===== src/rtl/safety_island_timer_array.sv =====
`default_nettype none
// ============================================================================
// Module      : safety_island_timer_array
// Description : Multi-channel timer unit on the core-local register bus.
//               Each channel has an up-counter with an 8-bit prescaler,
//               compare match, optional auto-reload and overflow detection.
//               Every channel drives two level interrupts that mirror its
//               pending bits.
// Revision    : 1.0 - initial release
// ----------------------------------------------------------------------------
// Parameters
//   NumTimers    number of timer channels (1..16)
//   CntWidth     counter / compare width in bits (8..32)
//   AddrWidth    decoded register-bus byte-address width
// Ports
//   clk_i        clock
//   rst_ni       asynchronous active-low reset
//   reg_valid_i  access request
//   reg_write_i  1 = write, 0 = read
//   reg_addr_i   byte address: [AddrWidth-1:4] channel, [3:2] register
//   reg_wdata_i  write data
//   reg_rdata_o  read data, combinational in the request cycle
//   reg_ready_o  always 1, every access completes in one cycle
//   reg_error_o  request addressed a channel that does not exist
//   irq_o        {ovf_k, cmp_k} per channel k, level, equal to pending bits
// Register map per channel (channel base = 0x10 * k)
//   0x0 CTRL   [0] EN, [1] AUTORELOAD, [15:8] PRESC
//   0x4 COUNT  counter value
//   0x8 CMP    compare value
//   0xC STATUS [0] CMP_PEND, [1] OVF_PEND (write-1-to-clear)
// ============================================================================
module safety_island_timer_array #(
    parameter int NumTimers = 2,
    parameter int CntWidth  = 32,
    parameter int AddrWidth = 12
) (
    input  logic                   clk_i,
    input  logic                   rst_ni,
    input  logic                   reg_valid_i,
    input  logic                   reg_write_i,
    input  logic [AddrWidth-1:0]   reg_addr_i,
    input  logic [31:0]            reg_wdata_i,
    output logic [31:0]            reg_rdata_o,
    output logic                   reg_ready_o,
    output logic                   reg_error_o,
    output logic [2*NumTimers-1:0] irq_o
);

    localparam int                  c_chan_w     = AddrWidth - 4;
    localparam logic [31:0]         c_num_timers = NumTimers;
    localparam logic [1:0]          c_reg_ctrl   = 2'd0;
    localparam logic [1:0]          c_reg_count  = 2'd1;
    localparam logic [1:0]          c_reg_cmp    = 2'd2;
    localparam logic [CntWidth-1:0] c_cnt_one    = {{(CntWidth-1){1'b0}}, 1'b1};
    localparam logic [CntWidth-1:0] c_cnt_ones   = '1;

    // ------------------------------------------------------------------
    // Address decode
    // ------------------------------------------------------------------
    logic [c_chan_w-1:0]            w_chan;
    logic [31:0]                    w_chan_ext;
    logic [1:0]                     w_reg_idx;
    logic                           w_chan_ok;
    logic                           w_wr_en;
    logic [NumTimers-1:0][31:0]     w_rd_data;
    logic                           w_unused_bits;

    assign w_chan     = reg_addr_i[AddrWidth-1:4];
    assign w_chan_ext = 32'(w_chan);
    assign w_reg_idx  = reg_addr_i[3:2];
    // Full-width compare so that out-of-range channels never alias onto
    // an existing one.
    assign w_chan_ok  = (w_chan_ext < c_num_timers);
    assign w_wr_en    = reg_valid_i & reg_write_i & w_chan_ok;

    assign reg_ready_o = 1'b1;
    assign reg_error_o = reg_valid_i & ~w_chan_ok;

    // Byte-lane bits of the address and write-data bits above the
    // implemented fields carry no information.
    assign w_unused_bits = ^{reg_addr_i[1:0], reg_wdata_i};

    // ------------------------------------------------------------------
    // Timer channels
    // ------------------------------------------------------------------
    for (genvar k = 0; k < NumTimers; k++) begin : g_ch
        localparam logic [31:0] c_ch_idx = k;

        logic                w_sel;
        logic                w_wr_ctrl;
        logic                w_wr_count;
        logic                w_wr_cmp;
        logic                w_wr_status;
        logic                w_tick;
        logic                w_match;
        logic                w_all_ones;
        logic                w_set_cmp;
        logic                w_set_ovf;
        logic                w_clr_cmp;
        logic                w_clr_ovf;
        logic [7:0]          w_pre_nxt;
        logic [CntWidth-1:0] w_count_nxt;
        logic [31:0]         w_rd;

        logic                r_en;
        logic                r_autoreload;
        logic [7:0]          r_presc;
        logic [7:0]          r_pre;
        logic [CntWidth-1:0] r_count;
        logic [CntWidth-1:0] r_cmp;
        logic                r_cmp_pend;
        logic                r_ovf_pend;

        assign w_sel       = w_wr_en && (w_chan_ext == c_ch_idx);
        assign w_wr_ctrl   = w_sel && (w_reg_idx == c_reg_ctrl);
        assign w_wr_count  = w_sel && (w_reg_idx == c_reg_count);
        assign w_wr_cmp    = w_sel && (w_reg_idx == c_reg_cmp);
        assign w_wr_status = w_sel && (w_reg_idx == 2'd3);
        assign w_clr_cmp   = w_wr_status & reg_wdata_i[0];
        assign w_clr_ovf   = w_wr_status & reg_wdata_i[1];

        // A tick is the cycle in which the prescaler has reached PRESC.
        assign w_tick     = r_en && (r_pre == r_presc);
        assign w_match    = (r_count == r_cmp);
        assign w_all_ones = (r_count == c_cnt_ones);

        // Prescaler: a CTRL write restarts the division from zero.
        always_comb begin
            if (w_wr_ctrl || !r_en || w_tick) begin
                w_pre_nxt = 8'd0;
            end else begin
                w_pre_nxt = r_pre + 8'd1;
            end
        end

        // Counter update. The compare decision always uses the values
        // held before this edge; a software COUNT write overrides the
        // counter result but the pending events of the tick survive.
        always_comb begin
            w_count_nxt = r_count;
            w_set_cmp   = 1'b0;
            w_set_ovf   = 1'b0;
            if (w_tick) begin
                if (w_match && r_autoreload) begin
                    w_count_nxt = '0;
                    w_set_cmp   = 1'b1;
                end else if (w_match) begin
                    w_count_nxt = r_count + c_cnt_one;
                    w_set_cmp   = 1'b1;
                    w_set_ovf   = w_all_ones;
                end else if (w_all_ones) begin
                    w_count_nxt = '0;
                    w_set_ovf   = 1'b1;
                end else begin
                    w_count_nxt = r_count + c_cnt_one;
                end
            end
            if (w_wr_count) begin
                w_count_nxt = reg_wdata_i[CntWidth-1:0];
            end
        end

        always_ff @(posedge clk_i or negedge rst_ni) begin
            if (!rst_ni) begin
                r_en         <= 1'b0;
                r_autoreload <= 1'b0;
                r_presc      <= 8'd0;
                r_pre        <= 8'd0;
                r_count      <= '0;
                r_cmp        <= '0;
                r_cmp_pend   <= 1'b0;
                r_ovf_pend   <= 1'b0;
            end else begin
                r_pre   <= w_pre_nxt;
                r_count <= w_count_nxt;
                if (w_wr_ctrl) begin
                    r_en         <= reg_wdata_i[0];
                    r_autoreload <= reg_wdata_i[1];
                    r_presc      <= reg_wdata_i[15:8];
                end
                if (w_wr_cmp) begin
                    r_cmp <= reg_wdata_i[CntWidth-1:0];
                end
                // Set has priority over a simultaneous write-1-to-clear.
                r_cmp_pend <= w_set_cmp | (r_cmp_pend & ~w_clr_cmp);
                r_ovf_pend <= w_set_ovf | (r_ovf_pend & ~w_clr_ovf);
            end
        end

        // Register read view; unimplemented bits read as zero.
        always_comb begin
            w_rd = 32'd0;
            case (w_reg_idx)
                c_reg_ctrl: begin
                    w_rd[0]    = r_en;
                    w_rd[1]    = r_autoreload;
                    w_rd[15:8] = r_presc;
                end
                c_reg_count: w_rd[CntWidth-1:0] = r_count;
                c_reg_cmp:   w_rd[CntWidth-1:0] = r_cmp;
                default: begin
                    w_rd[0] = r_cmp_pend;
                    w_rd[1] = r_ovf_pend;
                end
            endcase
        end

        assign w_rd_data[k]  = w_rd;
        assign irq_o[2*k]    = r_cmp_pend;
        assign irq_o[2*k+1]  = r_ovf_pend;
    end

    // ------------------------------------------------------------------
    // Read data return: zero when idle, on writes and on error accesses.
    // ------------------------------------------------------------------
    always_comb begin
        reg_rdata_o = 32'd0;
        if (reg_valid_i && !reg_write_i && w_chan_ok) begin
            for (int k = 0; k < NumTimers; k++) begin
                if (w_chan_ext == 32'(k)) begin
                    reg_rdata_o = w_rd_data[k];
                end
            end
        end
    end

endmodule
`default_nettype wire

===== config.mk =====
export PLATFORM = ihp-sg13g2
export DESIGN_NAME = safety_island_timer_array
export DESIGN_NICKNAME = d
export VERILOG_FILES = /design/src/rtl/safety_island_timer_array.sv
export SDC_FILE = /design/constraint.sdc
export NUM_CORES = 1
export LEC_CHECK = 0
export BUFFER_PORTS_ARGS = -buffer_cell sg13g2_buf_2
export CAP_MARGIN = 10
export CORE_MARGIN = 20
export CORE_UTILIZATION = 55
export DETAILED_ROUTE_END_ITERATION = 6
export PLACE_DENSITY_LB_ADDON = 0.08
export SLEW_MARGIN = 25
export SYNTH_ARGS = -nofsm -noshare
export SYNTH_HDL_FRONTEND = slang
export SYNTH_SLANG_ARGS = --single-unit

===== constraint.sdc =====
create_clock -name clk_i -period 1.4 [get_ports clk_i]
set_input_delay 0.14 -clock clk_i [delete_from_list [all_inputs] [get_ports clk_i]]
set_output_delay 0.14 -clock clk_i [all_outputs]
set_load 0.005 [all_outputs]

Yosys cells after proc, flatten, opt, wreduce, memory -nomap -nowiden. Cells that the tools add are included.

Add/sub/neg operators: 4. Bitwise operators: 20. Mux-type cells: 37. Equal/unequal tests: 10. Reduce and logical (&&, ||, !) cells: 27. Magnitude comparators: 1.

Operators with widths (count): $mux 32 (13); $add 32x1->32 const B (2); $eq 32x32->1 (2); $eq 32x32->1 const B (2); $pmux 16 s2 (2); $pmux 8 s3 (2); $logic_not 32->1 (1); $pmux 6 s2 (2); $add 8x1->8 const B (2); $eq 8x8->1 (2); $logic_and 1x1->1 (16); $mux 8 (2); $mux 1 (14); $pmux 2 s3 (2); $and 1x1->1 (11); $eq 8x1->1 const B (1); $lt 8x2->1 const B (1); $not 1->1 (5); $eq 2x2->1 const B (2); $logic_or 1x1->1 (4); $or 1x1->1 (4); $reduce_bool 2->1 (2); $logic_not 1->1 (3); $eq 2x1->1 const B (1); $logic_not 2->1 (1).

Bits in registers: 168. Input bits: 48. Word-level logic and storage cells: 115.

Depth between registers and ports, before layout. Gate-level depths: netlist of run 1.

Depth after elaboration: 8. Mapped depth: 11. Mapped depth without buffers: 7.

Worst setup path before layout of run 1. No wires, ideal clock.

Kind: register -> register. Start point: reg g_ch[1].r_count[2]. End point: reg g_ch[1].r_count[17]. Arrival: 1320 ps. Required time: 1274 ps. Period minus slack after synthesis: 1446 ps. Setup slack: -46 ps. Cell stages (with the launch flop): 11. Cell sequence: dfrbpq_1 > buf_8 > nand4_1 > buf_2 > or2_1 > buf_4 > nor4_2 > nand2_1 > a21o_1 > a221oi_1 > a21oi_1.

Longest elaborated chain between the ends: 6. Elaborated cells on any way between the ends: 9. Classes of those cells: add/sub: 1; eq/ne: 2; mux: 5; reduce/logical: 1.

RTL lines: start: declaration (RTL line 109) `logic [CntWidth-1:0] r_count;`; start signal: assignment (RTL line 175) `r_count <= w_count_nxt;`; $add 32x1->32 / $eq 32x32->1 (equally long branches) (RTL line 148, 155, 125); $mux 32 (RTL line 151) `end else if (w_all_ones) begin`; $mux 32 (RTL line 147) `end else if (w_match) begin`; $mux 32 (*) (RTL line 144) `if (w_match && r_autoreload) begin`; $mux 32 (*) (RTL line 143) `if (w_tick) begin`; $mux 32 (*) (RTL line 158) `if (w_wr_count) begin`.

Every way passes the cells marked *; elsewhere a longest branch is shown, timed or not. The select of a mux whose other input is x is not followed. A chain may end at the register's enable or synchronous reset.

Worst setup path after layout of run 1.
Start point: reg g_ch[1].r_cmp[0]. End point: reg g_ch[1].r_count[17].

Longest elaborated chain between the ends: 5. Elaborated cells on any way between the ends: 6. Classes of those cells: eq/ne: 1; mux: 4; reduce/logical: 1.

RTL lines: start: declaration (RTL line 110) `logic [CntWidth-1:0] r_cmp;`; start signal: assignment (RTL line 182) `r_cmp <= reg_wdata_i[CntWidth-1:0];`; $eq 32x32->1 (*) (RTL line 124) `assign w_match = (r_count == r_cmp);`; $mux 32 / $logic_and 1x1->1 (equally long branches) (RTL line 147, 144); $mux 32 (*) (RTL line 144); $mux 32 (*) (RTL line 143); $mux 32 (*) (RTL line 158).

Marked as above.

==> results.cfg, run 1 <==
[cts]
htree_levels = 5
clk_path_buf_depth = 3
cts_tree = done
clock_sinks = 168
cts_made_buffers = 49
path_clk_slew_ps = 30
clkLatencyLatePin_ps = 380
clock-root-buffer = buf_8

[placement]
portBuffers = 82
placed_cells = 1529
dp_hpwl_um = 40800
place_congestion = 0.546

[synth]
syn-num-nets = 1220
synth.top_cell.area_share_pct = 42.2
synth.distinct_cells = 34
synth_area_leaders = dfrbpq_1, mux2_1, xnor2_1
synth_largest_area_cell = dfrbpq_1
synth-seq-cells = 168
syn_area_um2 = 19500
syn_inst = 1172
yosysSeqAreaShare_pct = 42.2
synth.avg_cell_area_um2 = 16.6
synth_warnings = 1

[route]
detailedRoute.firstPassIterationCount = 7
vias = 10909
drcViolationCount = 0
wl_per_cell_um = 32.5
routed_wl_um = 53100
vias_per_cell = 6.67
drtIter0Drc = 843
ant_nets = 0

[worst_setup_path]
path_delay_family = simple AND/OR/NAND/NOR gates
cp_max_fo = 8
endpoint_kind = register
worst-setup-path-type = register to register
crit_chain = xnor2_1 -> nand4_1 -> nor4_2 -> nand3_1 -> buf_4 -> buf_4 -> buf_8 -> a21o_1 -> a221oi_1 -> a21oi_1
cp_num_buf_inv = 3
cp_data_required_time_ps = 1650
startpoint_type = register
crit_arrival_ps = 2030
max_stage_delay_ps = 250
path_common_cell = buf_4
slowest_stage = nor4_2

[power]
irDropWorstVdd_mv = 7.28
power_density_nw_per_um2 = 468
p_leak_nw = 770

[timing]
tns_ps = -15880
grt_setup_unrepaired = true
drv_slew = 0
fin_skew_ps = 8.86
worst_slack_ps = -375
fmax_mhz = 563
fin_crit_ps = 1780
worst_pin_slew_ps = 257
hold_viol = 0
holdWs_ps = 15.5
slew_headroom_pct = 89.8
setup_viol = 66
post-route-period-util_pct = 127
drv_fanout = 1

[final_layout]
final_nets = 1678
regArea_um2 = 8270
fillers = 1511
final_cells = 1636
multi_input_area_um2 = 9710
antenna_cells = 0
area_growth_pct = 33.0
drive_gt1_share_pct = 21.4

[floorplan]
core_um2 = 34800
chipWidth_um = 228
tap_cells = 0
fp-row-count = 49
die-area_um2 = 52100
pin_count = 86
initial_core_util_pct = 56.1
die_y_um = 228

[flow_run]
drv_cap = 0

[global_routing]
antenna_found_initial = 0
use_metal2_pct = 34.4
grt_util_metal3_pct = 19.8
top_usage_layer = Metal2
track_usage_pct = 13.4
grt_max_degree = 17
grt_pass1_wl_um = 78700
overflow = 0
grt_pass1_vias = 10777
metal4_usage_pct = 1.03

[hold_path]
hp-class = input port to register

[outcome]
status = finished with violations
violations = fanout limit, setup timing
[cells in the mapped netlist]
cell	number
nand2_2	1
o21ai_1	22
mux2_1	106
a22oi_1	50
or4_1	3
and2_1	41
dfrbpq_1	168
buf_8	8
a221oi_1	67
nor2_1	100
or3_1	8
inv_1	43
nand2b_1	3
nand3_1	32
nor3_2	4
nand2_1	37
xor2_1	22
mux4_1	4
nand3b_1	1
buf_4	10
a21oi_1	92
nor2b_1	6
nor4_1	9
a21o_1	37
nand4_1	42
buf_1	69
nor4_2	4
and3_1	14
nor3_1	15
or2_1	7
buf_2	64
tiehi	1
and4_1	8
xnor2_1	74
[flip-flops by register name (all words and copies together) (netlist names)]
| register | count |
|---|---|
| g_ch.r_autoreload | 2 |
| g_ch.r_cmp | 64 |
| g_ch.r_cmp_pend | 2 |
| g_ch.r_count | 64 |
| g_ch.r_en | 2 |
| g_ch.r_ovf_pend | 2 |
| g_ch.r_pre | 16 |
| g_ch.r_presc | 16 |
[where the power goes]
| group | switching [mW] | internal (mW) |
|---|---|---|
| sequential | 0.0244 | 6.41 |
| combinational | 0.375 | 0.284 |
| clock | 1.64 | 3.41 |
[per-layer routing]
metal   vias to the layer above  wire length (um)
Metal1                     5253                 -
Metal2                     5138             26900
Metal3                      508             22100
Metal4                       10              4100
Metal5                        -                67
[cell families (layout without fill, tap and decap cells)]
family | count (synthesis) | count (layout) | share of synthesized area, %
DFF | 168 | 168 | 42.2
buffers and inverters | 194 | 658 | 8.47
muxes | 110 | 110 | 10.7
AOI/OAI and AO/OA | 268 | 268 | 15.5
other | 1 | 1 | 0.0373
and+or+nand+nor | 335 | 335 | 16.0
xor gates and xnor gates | 96 | 96 | 7.15
[metrics by stage]
stage	cell area [um2]	power, mW	util [%]	worst slack (ps)
4_1_cts	25400	12.1	72.9	-247
3_3_place_gp	22800	7.04	65.5	-306
6_report	25900	12.1	74.6	-375
5_1_grt	25900	12.4	74.6	-470
2_1_floorplan	19500	6.75	-	-21.2
3_5_place_dp	22800	7.05	65.5	-303
[placed cells by master (no fill, tap or decap), drive strengths merged, types with 4 or more instances in the layout]
cell         count
or2              7
xor2            22
dlygate4sd3     24
mux2           106
and2            41
buf            583
nor2b            6
nor3            19
nor4            13
a21oi           92
dfrbpq         168
mux4             4
and3            14
inv             51
o21ai           22
nand2           38
nand3           32
nand4           42
xnor2           74
a221oi          67
and4             8
nor2           100
a22oi           50
a21o            37
or3              8
[layout make-up]
type / instances / share of cell area (%)
inverter: 43 / 0.903
timing repair buffer: 558 / 23.7
clock buffer: 49 / 5.80
tie: 1 / 0.0280
clock inverter: 8 / 0.168
sequential: 168 / 31.9
multi-input combinational: 809 / 37.5
[worst register-to-register path, stage by stage, from the launching register on]
cell      delay (ps)
dfrbpq_1         190
xnor2_1          160
nand4_1          230
nor4_2           250
nand3_1          140
buf_4            130
buf_4            110
buf_8             90
a21o_1           110
a221oi_1         180
a21oi_1           60
[worst paths after layout]
path	slack, ps	from	end	depth (start not counted)
min in group asynchronous	220	rst_ni	g_ch[1].r_count[16]	2
max in group asynchronous	800	rst_ni	g_ch[1].r_count[4]	3
setup / recovery	-380	g_ch[1].r_cmp[0]	g_ch[1].r_count[17]	10
hold / removal	20	reg_wdata_i[23]	g_ch[1].r_count[23]	3
setup reg to reg	-380	g_ch[1].r_cmp[0]	g_ch[1].r_count[17]	10
hold reg to reg	320	g_ch[1].r_presc[1]	g_ch[1].r_presc[1]	2
[repair_timing]
item,4_1_cts,5_1_grt
setup endpoints to repair,72,107
hold buffers,23,1
pin swaps,82,58
resized for setup,82,75
setup buffers,26,13
hold endpoints to repair,56,1
(Power assumes the default switching activity.)
==> run 2: changes to the inputs <==
--- a/config.mk
+++ b/config.mk
@@ -8,7 +8,7 @@
 export BUFFER_PORTS_ARGS = -buffer_cell sg13g2_buf_2
 export CAP_MARGIN = 10
 export CORE_MARGIN = 20
-export CORE_UTILIZATION = 55
+export CORE_UTILIZATION = 61
 export DETAILED_ROUTE_END_ITERATION = 6
 export PLACE_DENSITY_LB_ADDON = 0.08
 export SLEW_MARGIN = 25
==> constraint.sdc (replaced) <==
create_clock -name clk_i -period 2 [get_ports clk_i]
set_input_delay 0.2 -clock clk_i [delete_from_list [all_inputs] [get_ports clk_i]]
set_output_delay 0.2 -clock clk_i [all_outputs]
set_load 0.005 [all_outputs]
==> run 2 against run 1 <==
Net effect:
- the flow finishes with violations (fanout limit)
- utilization decreased by 4.5 points
- global-route usage decreased by 0.71 points
- first-iteration DRC count decreased by 16%
- highest routed layer unchanged
- clock skew increased by 2.7 ps
- clock power decreased by 30%
- fmax decreased by 4.8%
- via count decreased by 12%
- largest power group unchanged
- sequential power decreased by 30%
- die area decreased by 8.1%
- cell area decreased by 16%
- combinational power decreased by 47%
==> results.cfg, run 2 (same netlist as run 1, synthesis figures left out) <==
[outcome]
status = finished with violations
violations = fanout limit

[final_layout]
reg_top3 = g_ch.r_cmp x64, g_ch.r_count x64
area_growth_pct = 11.7
final_nets = 1381
antenna_cells = 0
drive_gt1_share_pct = 12.8
layout.cells.most_common_list = dfrbpq_1, buf_1, buf_2
mostFrequentLayoutCell = dfrbpq_1

[power]
power_density_nw_per_um2 = 385
clock_power_share_pct = 42.0
irDropWorstVdd_mv = 9.10
p_int_mw = 7.00
swShare_pct = 16.5
switching_power_mw = 1.39
p_leak_nw = 702
combPwrFrac_pct = 4.2
totalPowerFinal_mw = 8.38
seqPwrFrac_pct = 53.8

[route]
routed_wl_um = 46400
vias = 9599
wl_per_cell_um = 34.7
drtIter0Drc = 706
drcViolationCount = 0
vias_per_cell = 7.17
detailedRoute.firstPassIterationCount = 5
ant_nets = 0

[cts]
htree_levels = 5
cts_made_buffers = 49
clk_path_buf_depth = 3
clock-root-buffer = buf_8
path_clk_slew_ps = 30
cts_tree = done
clock_sinks = 168
hold_buffers = 0
clkLatencyLatePin_ps = 370
cts_setup_buffers = 0

[worst_setup_path]
cp_max_fo = 8
crit_arrival_ps = 2110
startpoint_type = register
crit_chain = xnor2_1 -> nand4_1 -> buf_1 -> nor4_2 -> nand3_1 -> buf_4 -> buf_2 -> a21o_1 -> a221oi_1 -> a21oi_1
slowest_stage = nand4_1
worst-setup-path-type = register to register
cp_num_buf_inv = 3
path_delay_family = simple AND/OR/NAND/NOR gates
cp_data_required_time_ps = 2240
endpoint_kind = register
max_stage_delay_ps = 230

[timing]
worst_pin_slew_ps = 370
setup_viol = 0
hold_viol = 0
fin_crit_ps = 1870
fin_skew_ps = 11.6
fmax_mhz = 536
grt_setup_unrepaired = false
slew_headroom_pct = 85.3
drv_fanout = 1
tns_ps = 0
drv_slew = 0
post-route-period-util_pct = 93.3

[global_routing]
grt_util_metal3_pct = 19.6
track_usage_pct = 12.7
overflow = 0
grt_pass1_vias = 9336
top_usage_layer = Metal2
use_metal2_pct = 31.9
antenna_found_initial = 0
grt_max_degree = 17
grt_pass1_wl_um = 68800
metal4_usage_pct = 0.691

[hold_path]
hp-class = input port to register

[floorplan]
core_um2 = 31000
initial_core_util_pct = 62.8
die_y_um = 219
die-area_um2 = 47800
tap_cells = 0
fp-row-count = 46
pin_count = 86
chipWidth_um = 219

[placement]
place_congestion = 0.597
dp_hpwl_um = 36700
portBuffers = 82

[flow_run]
drv_cap = 0
## run 2: cell count changes in the layout (fill, tap and decap cells not counted), sizes merged
| cell | before | now |
|---|---|---|
| dlygate4sd3 | 24 | 0 |
| buf | 583 | 310 |
## run 2: timing repair
item / 4_1_cts / 5_1_grt
endpoints found under the setup margin: 1 / 6
pin swaps: 1 / 4
gates resized for setup: 1 / 1
## run 2: routing by layer
layer   wire, um  up-vias  share of wire (%)
Metal5        34        -              0.073
Metal4      3040        4                6.5
Metal3     20500      433                 44
Metal2     22900     4521                 49
Metal1         -     4641                  -
## run 2: cell type report
| type | instances | area (um2) |
|---|---|---|
| tie | 1 | 7.26 |
| clock buffer | 49 | 1500 |
| timing repair buffer | 261 | 2140 |
| fill | 1514 | 9280 |
| clock inverter | 8 | 43.5 |
| multi-input combinational | 809 | 9610 |
| sequential | 168 | 8230 |
| inverter | 43 | 234 |
## run 2: worst paths after layout
check                                      from              endpoint  slack (ps)  cells past startpoint
setup / recovery              g_ch[1].r_cmp[18]    g_ch[1].r_count[9]         130                     10
hold / removal                  reg_wdata_i[24]   g_ch[1].r_count[24]          40                      3
setup reg to reg              g_ch[1].r_cmp[18]    g_ch[1].r_count[9]         130                     10
hold reg to reg            g_ch[1].r_autoreload  g_ch[1].r_autoreload         320                      2
max in group asynchronous                rst_ni     g_ch[0].r_cmp[26]        1280                      4
min in group asynchronous                rst_ni      g_ch[1].r_pre[5]          70                      1
## run 2: stage by stage
step	hold WS [ps]	cell area (um2)	std cells	util [%]	setup WS (ps)
floorplan	272	19500	1172	-	554
global placement	292	20200	1280	65.0	70.9
detailed placement	298	20200	1282	65.1	31.9
CTS	9.07	21800	1339	70.1	50.5
global route	14.0	21800	1339	70.1	4.44
finish	38.8	21800	1339	70.1	135
## run 2: power by group through the flow
| stage | Clock, mW | Sequential (mW) | Combinational (mW) |
|---|---|---|---|
| 2_1_floorplan | 0 | 4.53 | 0.190 |
| 3_3_place_gp | 0 | 4.55 | 0.340 |
| 3_5_place_dp | 0 | 4.55 | 0.346 |
| 4_1_cts | 3.52 | 4.51 | 0.347 |
| 5_1_grt | 3.66 | 4.51 | 0.381 |
| 6_report | 3.52 | 4.51 | 0.352 |
## run 2: worst min-delay path, stage by stage
cell and delay [ps]:
buf_2 80, inv_1 30, a22oi_1 50
